--- src/rtl/rename_defs.sv ---
// rtl/rename_defs.sv - shared rename/PRF types for the PRF read-port arbiter
//
// Purpose: physical-register and data types, the flush packet and the
// per-port read route record used by prf_rd_arb / prf_rd_pick.
// Ports: none (package).
package rename_defs;

  localparam int PRF_ID_W        = 7;   // 128 physical registers
  localparam int RV_XLEN         = 32;
  localparam int PRF_RD_PORTS    = 2;   // PRF read ports shared by the requesters
  localparam int PRF_RD_REQ_ID_W = 2;   // route record holds up to 4 requester ids

  typedef logic [PRF_ID_W-1:0] t_prf_id;
  typedef logic [RV_XLEN-1:0]  t_rv_reg_data;

  typedef struct packed {
    logic valid;
  } t_nuke_pkt;

  // One record per PRF read port: which requester/source the port's data
  // belongs to when it comes back a cycle later.
  typedef struct packed {
    logic                       valid;
    logic [PRF_RD_REQ_ID_W-1:0] req_id;
    logic                       src_idx;
  } t_prf_rd_route;

  // Number of read ports a request needs (0..2).
  function automatic int src_need(input logic en0, input logic en1);
    return int'(en0) + int'(en1);
  endfunction

endpackage

--- src/rtl/prf_rd_pick.sv ---
// rtl/prf_rd_pick.sv - combinational rotating-priority pick and port packing
//
// Purpose: visits requesters starting at rr_ptr, grants every requester whose
// port need fits the remaining free ports (skipping ones that do not fit),
// and packs granted sources onto the lowest free ports.
// Ports:
//   rr_ptr    in   current highest-priority requester
//   req       in   [NUM_REQ] request (already masked by flush)
//   srcen     in   [NUM_REQ][2] per-source read enable
//   psrc      in   [NUM_REQ][2] per-source physical register
//   gnt       out  [NUM_REQ] grant
//   rden      out  [RD_PORTS] read-port enable
//   rdaddr    out  [RD_PORTS] read-port address (0 when idle)
//   route     out  [RD_PORTS] route record for the rd1 return path
//   any_gnt   out  at least one grant this cycle
//   next_ptr  out  first-granted index + 1 (mod NUM_REQ)
module prf_rd_pick
  import rename_defs::*;
#(
  parameter int NUM_REQ  = 2,
  parameter int RD_PORTS = PRF_RD_PORTS,
  parameter int RR_W     = 1
) (
  input  logic [RR_W-1:0] rr_ptr,
  input  logic            req      [NUM_REQ],
  input  logic            srcen    [NUM_REQ][2],
  input  t_prf_id         psrc     [NUM_REQ][2],
  output logic            gnt      [NUM_REQ],
  output logic            rden     [RD_PORTS],
  output t_prf_id         rdaddr   [RD_PORTS],
  output t_prf_rd_route   route    [RD_PORTS],
  output logic            any_gnt,
  output logic [RR_W-1:0] next_ptr
);

  always_comb begin
    int                  free;
    int                  need;
    logic [RR_W-1:0]     idx;
    logic [RD_PORTS-1:0] used;
    logic                taken;

    for (int i = 0; i < NUM_REQ; i++) gnt[i] = 1'b0;
    for (int p = 0; p < RD_PORTS; p++) begin
      rden[p]   = 1'b0;
      rdaddr[p] = '0;
      route[p]  = '0;
    end
    any_gnt  = 1'b0;
    next_ptr = rr_ptr;
    free     = RD_PORTS;
    used     = '0;
    taken    = 1'b0;
    idx      = '0;
    need     = 0;

    for (int k = 0; k < NUM_REQ; k++) begin
      idx  = RR_W'((int'(rr_ptr) + k) % NUM_REQ);
      need = src_need(srcen[idx][0], srcen[idx][1]);
      // A non-fitting requester is skipped, later ones may still pack in.
      if (req[idx] && need <= free) begin
        gnt[idx] = 1'b1;
        if (!any_gnt) next_ptr = RR_W'((int'(idx) + 1) % NUM_REQ);
        any_gnt = 1'b1;
        free    = free - need;
        for (int s = 0; s < 2; s++) begin
          if (srcen[idx][s]) begin
            // Lowest unused port wins; 'taken' stops the search at the first hit.
            taken = 1'b0;
            for (int p = 0; p < RD_PORTS; p++) begin
              if (!taken && !used[p]) begin
                taken           = 1'b1;
                used[p]         = 1'b1;
                rden[p]         = 1'b1;
                rdaddr[p]       = psrc[idx][s];
                route[p].valid  = 1'b1;
                route[p].req_id = PRF_RD_REQ_ID_W'(idx);
                route[p].src_idx = 1'(s);
              end
            end
          end
        end
      end
    end
  end

endmodule

--- src/rtl/prf_rd_arb.sv ---
// rtl/prf_rd_arb.sv - PRF read-port arbiter between reservation stations
//
// Purpose: same-cycle grant of the shared PRF read ports (rd0), registered
// route table, and routing of the returned PRF data to requesters (rd1).
// The pick logic supports exactly two read ports' worth of sources per request.
// Ports:
//   clk             in   clock
//   reset           in   asynchronous active-low reset
//   nuke_rb1        in   flush; blocks grants and suppresses responses
//   req_rd0         in   [NUM_REQ] read request
//   req_srcen_rd0   in   [NUM_REQ][2] per-source enable
//   req_psrc_rd0    in   [NUM_REQ][2] per-source physical register
//   gnt_rd0         out  [NUM_REQ] same-cycle grant
//   prf_rden_rd0    out  [RD_PORTS] PRF read enable
//   prf_rdaddr_rd0  out  [RD_PORTS] PRF read address
//   prf_rddata_rd1  in   [RD_PORTS] PRF read data (one cycle after enable)
//   rsp_valid_rd1   out  [NUM_REQ] response valid
//   rsp_data_rd1    out  [NUM_REQ][2] per-source response data
module prf_rd_arb
  import rename_defs::*;
#(
  parameter int NUM_REQ  = 2,
  parameter int RD_PORTS = PRF_RD_PORTS
) (
  input  logic          clk,
  input  logic          reset,
  input  t_nuke_pkt     nuke_rb1,
  input  logic          req_rd0        [NUM_REQ],
  input  logic          req_srcen_rd0  [NUM_REQ][2],
  input  t_prf_id       req_psrc_rd0   [NUM_REQ][2],
  output logic          gnt_rd0        [NUM_REQ],
  output logic          prf_rden_rd0   [RD_PORTS],
  output t_prf_id       prf_rdaddr_rd0 [RD_PORTS],
  input  t_rv_reg_data  prf_rddata_rd1 [RD_PORTS],
  output logic          rsp_valid_rd1  [NUM_REQ],
  output t_rv_reg_data  rsp_data_rd1   [NUM_REQ][2]
);

  localparam int RR_W = (NUM_REQ > 1) ? $clog2(NUM_REQ) : 1;

  logic [RR_W-1:0] rr_ptr;
  logic [RR_W-1:0] next_ptr;
  logic            any_gnt;
  logic            req_live [NUM_REQ];
  t_prf_rd_route   route    [RD_PORTS];
  t_prf_rd_route   route_q  [RD_PORTS];
  logic            gnt_q    [NUM_REQ];

  // Flush masks requests at the source, so grants, enables and the pointer
  // update all go quiet together.
  always_comb begin
    for (int i = 0; i < NUM_REQ; i++) req_live[i] = req_rd0[i] && !nuke_rb1.valid;
  end

  prf_rd_pick #(
    .NUM_REQ  (NUM_REQ),
    .RD_PORTS (RD_PORTS),
    .RR_W     (RR_W)
  ) u_pick (
    .rr_ptr   (rr_ptr),
    .req      (req_live),
    .srcen    (req_srcen_rd0),
    .psrc     (req_psrc_rd0),
    .gnt      (gnt_rd0),
    .rden     (prf_rden_rd0),
    .rdaddr   (prf_rdaddr_rd0),
    .route    (route),
    .any_gnt  (any_gnt),
    .next_ptr (next_ptr)
  );

  always_ff @(posedge clk or negedge reset) begin
    if (!reset) begin
      rr_ptr <= '0;
      for (int i = 0; i < NUM_REQ; i++) gnt_q[i] <= 1'b0;
      for (int p = 0; p < RD_PORTS; p++) route_q[p] <= '0;
    end else begin
      if (any_gnt) rr_ptr <= next_ptr;
      for (int i = 0; i < NUM_REQ; i++) gnt_q[i] <= gnt_rd0[i];
      for (int p = 0; p < RD_PORTS; p++) route_q[p] <= route[p];
    end
  end

  // rd1 return path: each port's data goes to the (requester, source) its
  // route record names; sources no port maps to read as zero.
  always_comb begin
    for (int i = 0; i < NUM_REQ; i++) begin
      rsp_valid_rd1[i] = gnt_q[i] && !nuke_rb1.valid;
      for (int s = 0; s < 2; s++) rsp_data_rd1[i][s] = '0;
    end
    for (int p = 0; p < RD_PORTS; p++) begin
      for (int i = 0; i < NUM_REQ; i++) begin
        for (int s = 0; s < 2; s++) begin
          if (route_q[p].valid &&
              route_q[p].req_id == PRF_RD_REQ_ID_W'(i) &&
              route_q[p].src_idx == 1'(s)) begin
            rsp_data_rd1[i][s] = prf_rddata_rd1[p];
          end
        end
      end
    end
  end

endmodule

--- config.mk ---
export PLATFORM = asap7
export DESIGN_NAME = prf_rd_arb
export DESIGN_NICKNAME = d
export VERILOG_FILES = /design/src/rtl/rename_defs.sv /design/src/rtl/prf_rd_pick.sv /design/src/rtl/prf_rd_arb.sv
export SDC_FILE = /design/constraint.sdc
export NUM_CORES = 1
export LEC_CHECK = 0
export BUFFER_PORTS_ARGS = -buffer_cell BUFx4_ASAP7_75t_R
export CORE_MARGIN = 1
export CORE_UTILIZATION = 42
export CORNER = WC
export CTS_CLUSTER_SIZE = 28
export DETAILED_ROUTE_END_ITERATION = 6
export PLACE_DENSITY_LB_ADDON = 0.2
export SKIP_CTS_REPAIR_TIMING = 1
export SLEW_MARGIN = 20
export SYNTH_ARGS = -nofsm -noshare
export SYNTH_HDL_FRONTEND = slang
export SYNTH_SLANG_ARGS = --single-unit
--- constraint.sdc ---
# times in ps, capacitances in fF
create_clock -name clk -period 680 [get_ports clk]
set_input_delay 136 -clock clk [delete_from_list [all_inputs] [get_ports clk]]
set_output_delay 136 -clock clk [all_outputs]
set_load 0.5 [all_outputs]
; Word level (Yosys, flattened, before mapping)
; Index checks and enable logic that the tools add are counted.
[totals]
register_bits = 11
input_bits = 101
output_inout_bits = 148
[op_classes]
n_lt_le_gt_ge = 6
n_eq_ne = 2
n_reduce_logical = 29
addsub = 5
n_mux = 89
bitwise = 5
[op_table]
columns = cell, n
row1 = $mux W32, 9
row2 = $mux W14, 11
row3 = $mux W7, 7
row4 = $mux W8, 5
row5 = $mux W2, 17
row6 = $le A32 B3 Y1 const B, 1
row7 = $le A32 B32 Y1, 1
row8 = $sub A3 B32 Y32 const A, 1
row9 = $mux W1, 31
row10 = $mux W4, 7
row11 = $logic_and A1 B1 Y1, 22
row12 = $logic_not A1 Y1, 5
row13 = $add A1 B1 Y2, 2
row14 = $eq A2 B1 Y1 const B, 2
row15 = $ge A2 B2 Y1 const B, 2
row16 = $logic_not A2 Y1, 2
row17 = $lt A2 B1 Y1 const B, 2
row18 = $not A1 Y2, 2
row19 = $add A1 B1 Y1 const B, 2
row20 = $demux W1 S1, 2
row21 = $not A1 Y1, 2
row22 = $or A2 B2 Y2, 1

; Logic depth before layout (Yosys ltp)
; Gate-level depths: netlist of run 1.
[depth]
depth_word = 30
ltp_mapped = 8
ltp_nobuf = 6

; Cells and area by module
; A second synthesis of run 1 with hierarchy kept.
[unflattened]
hier_cells = 691
hier_area_um2 = 73.090
[by_module_without_submodules]
columns = module, cells_per_inst, instances, area_each_um2
row1 = prf_rd_arb, 534, 1, 56.745
row2 = prf_rd_pick, 157, 1, 16.344

; Worst setup path after synthesis of run 1
; No wires, ideal clock.
[synth_path]
path_kind = input-to-output
startpoint = input port req_srcen_rd0[3] (netlist name)
endpoint = output port prf_rden_rd0[0] (netlist name)
path_stages = 8
t_arrival_ps = 464.0
t_required_ps = 544.0
path_slack_ps = 80.0
n_path_buf = 3
path_cell_list = BUFx2 > AND3x1 > AOI21x1 > OR4x1 > OA211x2 > BUFx3 > AO21x1 > BUFx2
[synth_lines]
columns = item, line_no
row1 = "start, declared", prf_rd_arb.sv:29  ; input logic req_srcen_rd0 [NUM_REQ][2],
row2 = "end, declared", prf_rd_arb.sv:32  ; output logic prf_rden_rd0 [RD_PORTS],

==> key figures, run 1 <==
Run status
  • Outcome: complete, but fails checks
  • Failing checks: setup timing

Route
  • DRT iter0 DRCs: 73
  • Routed vias/inst: about 7.6
  • TritonRoute pass-1 iters: 4
  • DRC viols: 0
  • DR vias: a little over 5000
  • Max layer used: M5
  • Post-route ant nets: 0
  • Detail Route M3 WL: about 750 um
  • Routed WL per cell: 2.45 um
  • M4 WL: slightly below 300 um
  • Routed wire length: approximately 1600 um
  • DRT M2 WL: approximately 470 um

Floorplan
  • # IOs: about 250
  • Die area: 136 um^2
  • Initial Util: 43.1%
  • Die height: approximately 12 um
  • Die width: 11.7 um
  • Site Rows: 35
  • CORE AREA: roughly 91 um^2

Finish
  • Area grow syn2layout: 72.3%
  • Share of post-route cells with drive strength above 1: about 58%
  • Final Util: between 70% and 80%
  • Number of diodes: 0
  • NumNets Final: a little under 700

Timing
  • Fin crit share: 101%
  • Fmax: between 1 and 1.5 GHz
  • Fin crit period: between 600 and 700 ps
  • Max Slew Vio Count: 0
  • Skew final: 3.78 ps
  • Final hold slack: 78.8 ps
  • Final hold vios: 0
  • RSZ-0062 raised after global routing: yes
  • Slew HR: 52.4%
  • Worst-Margin Slew: 152 ps
  • Final WS setup: -8.06 ps
  • Final Setup Violations: 12

Yosys
  • Post-synthesis cell type count: 28
  • Number of synthesized register bits: 9
  • Cells after Synth: about 340
  • Synth top area share: 43.2%
  • Largest cells by area after synthesis: AO22x1 43%, AND2x2 9.2%, DFFASRHQNx1 8.7%
  • FFs w/ async S/R, synth: 100%
  • Sequential share of the synthesized area: just under 9%
  • Main flop type after synthesis: DFFASRHQNx1
  • Avg Inst Size Synth: 0.114 um^2
  • Synthesized area: approximately 40 um^2
  • Biggest area consumer among synthesized cells: AO22x1
  • Yosys warns: 1

Critical path
  • Worst path cell trace: BUFx6f > BUFx6f > AND2x4 > AO21x1 > AND2x2 > AO32x1 > AND2x4 > AO221x1 > BUFx4
  • Max stage delay on crit path: approximately 120 ps
  • Arr. time, crit path: around 550 ps
  • Crit path max-delay cell type: DFFASRHQNx1
  • Crit Path Max Fanout: 6
  • Worst setup EP type: output pin
  • Crit path kind: flop to output pin
  • Delay-heaviest family, CP: compound AO/OA/AOI/OAI gates
  • Buf/Inv on CP: 3
  • Worst setup SP type: flop
  • CP required: 544 ps

Pwr
  • Total chip power: about 140 uW
  • Int Power: between 80 and 90 uW
  • Sw frac: 36.9%
  • NetSw: approximately 50 uW
  • Power Density: between 2000 and 2500 nW/um^2
  • Comb pwr share: a little over four fifths
  • Leakage power: about 1200 nW
  • Clk pwr share: slightly above 6%
  • Register share of total power: 9.3%
  • Worst VDD drop: 0.679 mV

Clock tree
  • Worst-Skew Late Latency: between 50 and 60 ps
  • CTS clk-pin slew, worst paths: between 20 and 30 ps
  • Clk buf depth: 2
  • CTS tree: built
  • # H-tree levels: 1
  • Clk sink count: 9
  • Clock Tree Root: BUFx2
  • CTS buffer count: 3

Place
  • RD Place Congestion: 0.568
  • Detailed Place HPWL: between 1000 and 1500 um
  • Port-buffer cells: between 200 and 250

GRT
  • First-pass GRT wire length: 2360 um
  • Largest net degree at the start of global routing: 33
  • Vias in the first global route: 4507
  • Total grt overflow: 0
  • GRT Total Usage: between 10% and 20%

Flow run
  • Max Cap Viol: 0

Min path
  • Worst Hold Class: input pin to async pin
[path summary, 6_finish.rpt]
path                            cells after the start  slack (ps)              endpoint               start
worst max-delay path                                9          -8     prf_rdaddr_rd0[0]  rr_ptr$_DFFE_PN0P_
worst min-delay path                                1          79    gnt_q[1]$_DFF_PN0_               reset
worst max register to register                      8         210  route_q[7]$_DFF_PN0_  rr_ptr$_DFFE_PN0P_
worst min register to register                      3         190  route_q[1]$_DFF_PN0_  rr_ptr$_DFFE_PN0P_
max in group asynchronous                           1         584  route_q[7]$_DFF_PN0_               reset
min in group clk                                    3         149    rr_ptr$_DFFE_PN0P_          req_rd0[0]
[metrics by stage]
step                setup WS, ps  TNS, ps  instances  cell area (um^2)
finish                     -8.06    -51.8        662              67.5
global route               -19.2     -196        662              67.5
CTS                        -26.0     -318        651              65.9
detailed placement          9.93        0        647              65.6
global placement            15.2        0        638              64.5
floorplan                   80.0        0        351              39.5
[logic make-up (layout without fill, tap and decap cells)]
family / count (synthesis) / in the layout / share of synthesized area, %
AO/OA/AOI/OAI: 200 / 200 / 63.3
XOR/XNOR: 2 / 2 / 0.856
buffers and inverters: 52 / 293 / 9.16
flip-flops: 9 / 9 / 8.71
other: 1 / 9 / 0.112
AND/OR/NAND/NOR: 79 / 79 / 17.9
[layout by cell type (no fill, tap or decap)]
cell type / synthesis / layout
BUFx3: 1 / 4
OR3x1: 3 / 3
INVx1: 11 / 11
AO32x1: 10 / 10
BUFx6f: 1 / 10
TIEHIx1: 1 / 9
AND3x1: 15 / 15
NAND2x1: 3 / 3
AND2x4: 0 / 4
DFFASRHQNx1: 9 / 9
AO211x2: 1 / 1
AO22x1: 129 / 128
INVx3: 0 / 1
OAI21x1: 1 / 1
AOI21x1: 4 / 4
BUFx4: 0 / 235
NOR2x1: 7 / 7
OA211x2: 2 / 2
OR2x2: 4 / 4
OA21x2: 3 / 3
OR4x1: 2 / 2
AND4x1: 4 / 4
BUFx4f: 1 / 13
AO222x2: 7 / 7
AO221x1: 6 / 6
AO21x1: 37 / 37
BUFx2: 37 / 19
XNOR2x2: 1 / 1
XNOR2x1: 1 / 1
AO22x2: 0 / 1
AND2x2: 41 / 37
[synth_stat cells (2+ instances only)]
library cell,number
AND2x2,41
AND3x1,15
AND4x1,4
AO21x1,37
AO221x1,6
AO222x2,7
AO22x1,129
AO32x1,10
AOI21x1,4
BUFx2,37
DFFASRHQNx1,9
INVx1,11
NAND2x1,3
NOR2x1,7
OA211x2,2
OA21x2,3
OR2x2,4
OR3x1,3
OR4x1,2
[routing by layer]
metal | vias up | GRT usage (%)
M1 | 1877 | -
M2 | 2568 | 26.7
M3 | 500 | 27.1
M4 | 117 | 6.33
M5 | 0 | 4.84
M6 | 0 | 0
M7 | - | 0
[power by group through the flow]
stage	Sequential [mW]	Combinational (mW)	Clock [mW]
after CTS	0.0124	0.108	0.00850
after global routing	0.0127	0.120	0.00888
after floorplan	0.0126	0.0579	0
final	0.0126	0.115	0.00842
after detailed placement	0.0126	0.108	0
after global placement	0.0125	0.105	0
[sequential cells by signal (all words and copies together) (netlist names)]
name	count
rr_ptr	1
gnt_q	2
route_q	6
[final cells by class]
type                            count  area (um^2)
Fill cell                         539         23.4
Tap cell                           70         2.04
Tie cell                            9        0.394
Clock buffer                        4        0.292
Multi-Input combinational cell    281         32.4
Timing Repair Buffer              277         28.4
Sequential cell                     9         3.41
Inverter                           12        0.554
No activity file was read; power rests on OpenSTA's default activity.
==> run 2, diff against run 1 <==
--- a/config.mk
+++ b/config.mk
@@ -11,9 +11,11 @@
 export CORNER = WC
 export CTS_CLUSTER_SIZE = 28
 export DETAILED_ROUTE_END_ITERATION = 6
+export GPL_ROUTABILITY_DRIVEN = 0
 export PLACE_DENSITY_LB_ADDON = 0.2
 export SKIP_CTS_REPAIR_TIMING = 1
 export SLEW_MARGIN = 20
 export SYNTH_ARGS = -nofsm -noshare
 export SYNTH_HDL_FRONTEND = slang
 export SYNTH_SLANG_ARGS = --single-unit
+export TNS_END_PERCENT = 100
==> constraint.sdc (replaced) <==
# times in ps, capacitances in fF
create_clock -name clk -period 680 [get_ports clk]
set_input_delay 136 -clock clk [delete_from_list [all_inputs] [get_ports clk]]
set_output_delay 136 -clock clk [all_outputs]
set_load 1 [all_outputs]
==> run 2 against run 1 <==
Final cell count is 0.15% lower. Global-route usage is 0.18 points higher. Clock-buffer cell count stayed put. Largest power group unchanged. The flow still finishes with violations (setup timing). Design area is 0.17% higher. Clock skew is 0.23 ps higher.
==> key figures, run 2 (synthesis results as in run 1) <==
Route
  • DRT iter0 DRCs: 90
  • DR vias: around 5000
  • Routed wire length: 1630 um
  • Routed vias/inst: 7.59
  • DRC viols: 0
  • TritonRoute pass-1 iters: 4
  • Post-route ant nets: 0
  • Routed WL per cell: 2.46 um

Finish
  • Biggest regs: route_q (6), gnt_q (2), rr_ptr (1)
  • Biggest register: route_q
  • Number of diodes: 0
  • Fill cell count: approximately 530
  • Final Util: approximately 74%
  • Max FFs per register: 6
  • Most common cell after layout, fill and taps aside: BUFx4
  • Multi-input logic area: roughly 32 um^2
  • Area grow syn2layout: 72.6%
  • Share of post-route cells with drive strength above 1: 57.5%
  • Flip-flop and latch area: 3.41 um^2
  • NumNets Final: approximately 700
  • Commonest non-fill, non-tap cells in the layout: 234 x BUFx4, 129 x AO22x1, 37 x AND2x2, 37 x AO21x1, 17 x BUFx2

Floorplan
  • # IOs: around 250
  • Die width: about 12 um
  • Die area: approximately 140 um^2
  • Initial Util: a little over two fifths
  • Die height: around 12 um
  • Site Rows: 35
  • CORE AREA: around 91 um^2

Timing
  • Slew HR: between 50% and 60%
  • Skew final: between 4 and 5 ps
  • Final Setup Violations: 12
  • Final hold vios: 0
  • Fin crit share: 102%
  • Fin crit period: just under 700 ps
  • Worst-Margin Slew: 153 ps
  • Final WS setup: -11.1 ps
  • Max Slew Vio Count: 0
  • Fmax: 1.45 GHz
  • RSZ-0062 raised after global routing: yes

Run status
  • Outcome: complete, but fails checks
  • Failing checks: setup timing

GRT
  • First-pass GRT wire length: between 2000 and 2500 um
  • Largest net degree at the start of global routing: 33
  • GRT Total Usage: a little over an eighth
  • Vias in the first global route: 4496
  • Total grt overflow: 0

Critical path
  • Arr. time, crit path: ~560 ps
  • Crit path max-delay cell type: DFFASRHQNx1
  • Worst setup SP type: flop
  • R2R cell count: 7
  • Most common cell on crit path: BUFx6f
  • Max stage delay on crit path: 117 ps
  • Crit path kind: flop to output pin
  • Worst path cell trace: BUFx3 > AND3x1 > AOI21x1 > OR4x1 > OA211x2 > BUFx6f > AO222x2 > BUFx6f
  • Worst setup EP type: output pin
  • CP required: ~540 ps
  • Crit Path Max Fanout: 6

Pwr
  • Power Density: roughly 2100 nW/um^2
  • Worst VDD drop: between 0.7 and 0.8 mV
  • Leakage power: between 1000 and 1500 nW
  • Total chip power: roughly 140 uW

Clock tree
  • Clk buf depth: 2
  • Worst-Skew Late Latency: between 50 and 60 ps
  • CTS tree: built
  • # H-tree levels: 1
  • Clock Tree Root: BUFx2
  • CTS clk-pin slew, worst paths: 25 ps
  • Clk sink count: 9
  • CTS buffer count: 3

Min path
  • Worst Hold Class: input pin to async pin

Place
  • Detailed Place HPWL: 1320 um
  • Port-buffer cells: ~250

Flow run
  • Max Cap Viol: 0
[run 2: routing by layer]
layer	vias to the layer above	wire (um)	track usage (%)
M7	-	0	0
M6	0	0	0
M5	0	121	5.05
M4	122	286	6.30
M3	475	732	26.8
M2	2543	487	27.8
M1	1876	-	-
[run 2: stage by stage]
step                hold WS (ps)  setup WS [ps]  instance area (um^2)  instances  TNS [ps]
finish                      79.1          -11.1                  67.6        661     -77.9
global placement             133           11.3                  64.6        638         0
CTS                         78.2          -22.3                  66.2        652      -266
detailed placement           136           6.34                  65.9        648         0
global route                76.1          -28.4                  67.6        661      -336
floorplan                    108           78.4                  39.5        351         0
[run 2: area by class of cell]
type	instances	share of cell area, %
tap	70	3.02
sequential	9	5.05
inverter	12	0.820
clock buffer	4	0.431
multi-input combinational	281	47.9
timing repair buffer	276	42.2
tie	9	0.583
[run 2: path summary, 6_finish.rpt]
path                                     from                   end  slack [ps]
max                        rr_ptr$_DFFE_PN0P_    prf_rdaddr_rd0[12]         -11
min                                     reset    gnt_q[1]$_DFF_PN0_          79
max reg2reg                rr_ptr$_DFFE_PN0P_  route_q[3]$_DFF_PN0_         218
min reg2reg                rr_ptr$_DFFE_PN0P_  route_q[1]$_DFF_PN0_         187
max in group asynchronous               reset  route_q[4]$_DFF_PN0_         584
min in group clk                   req_rd0[0]    rr_ptr$_DFFE_PN0P_         150
[run 2: critical path: cells and delay by family (launching register included)]
| kind | cells | cell delay (ps) |
|---|---|---|
| simple gates | 2 | 100 |
| buf+inv | 3 | 116 |
| compound gates | 3 | 163 |
| flops | 1 | 117 |
[run 2: where the power goes]
part           total [mW]  switching, mW  internal, mW
clock network     0.00835        0.00374       0.00461
logic               0.119         0.0480        0.0693
registers          0.0126        0.00142        0.0111
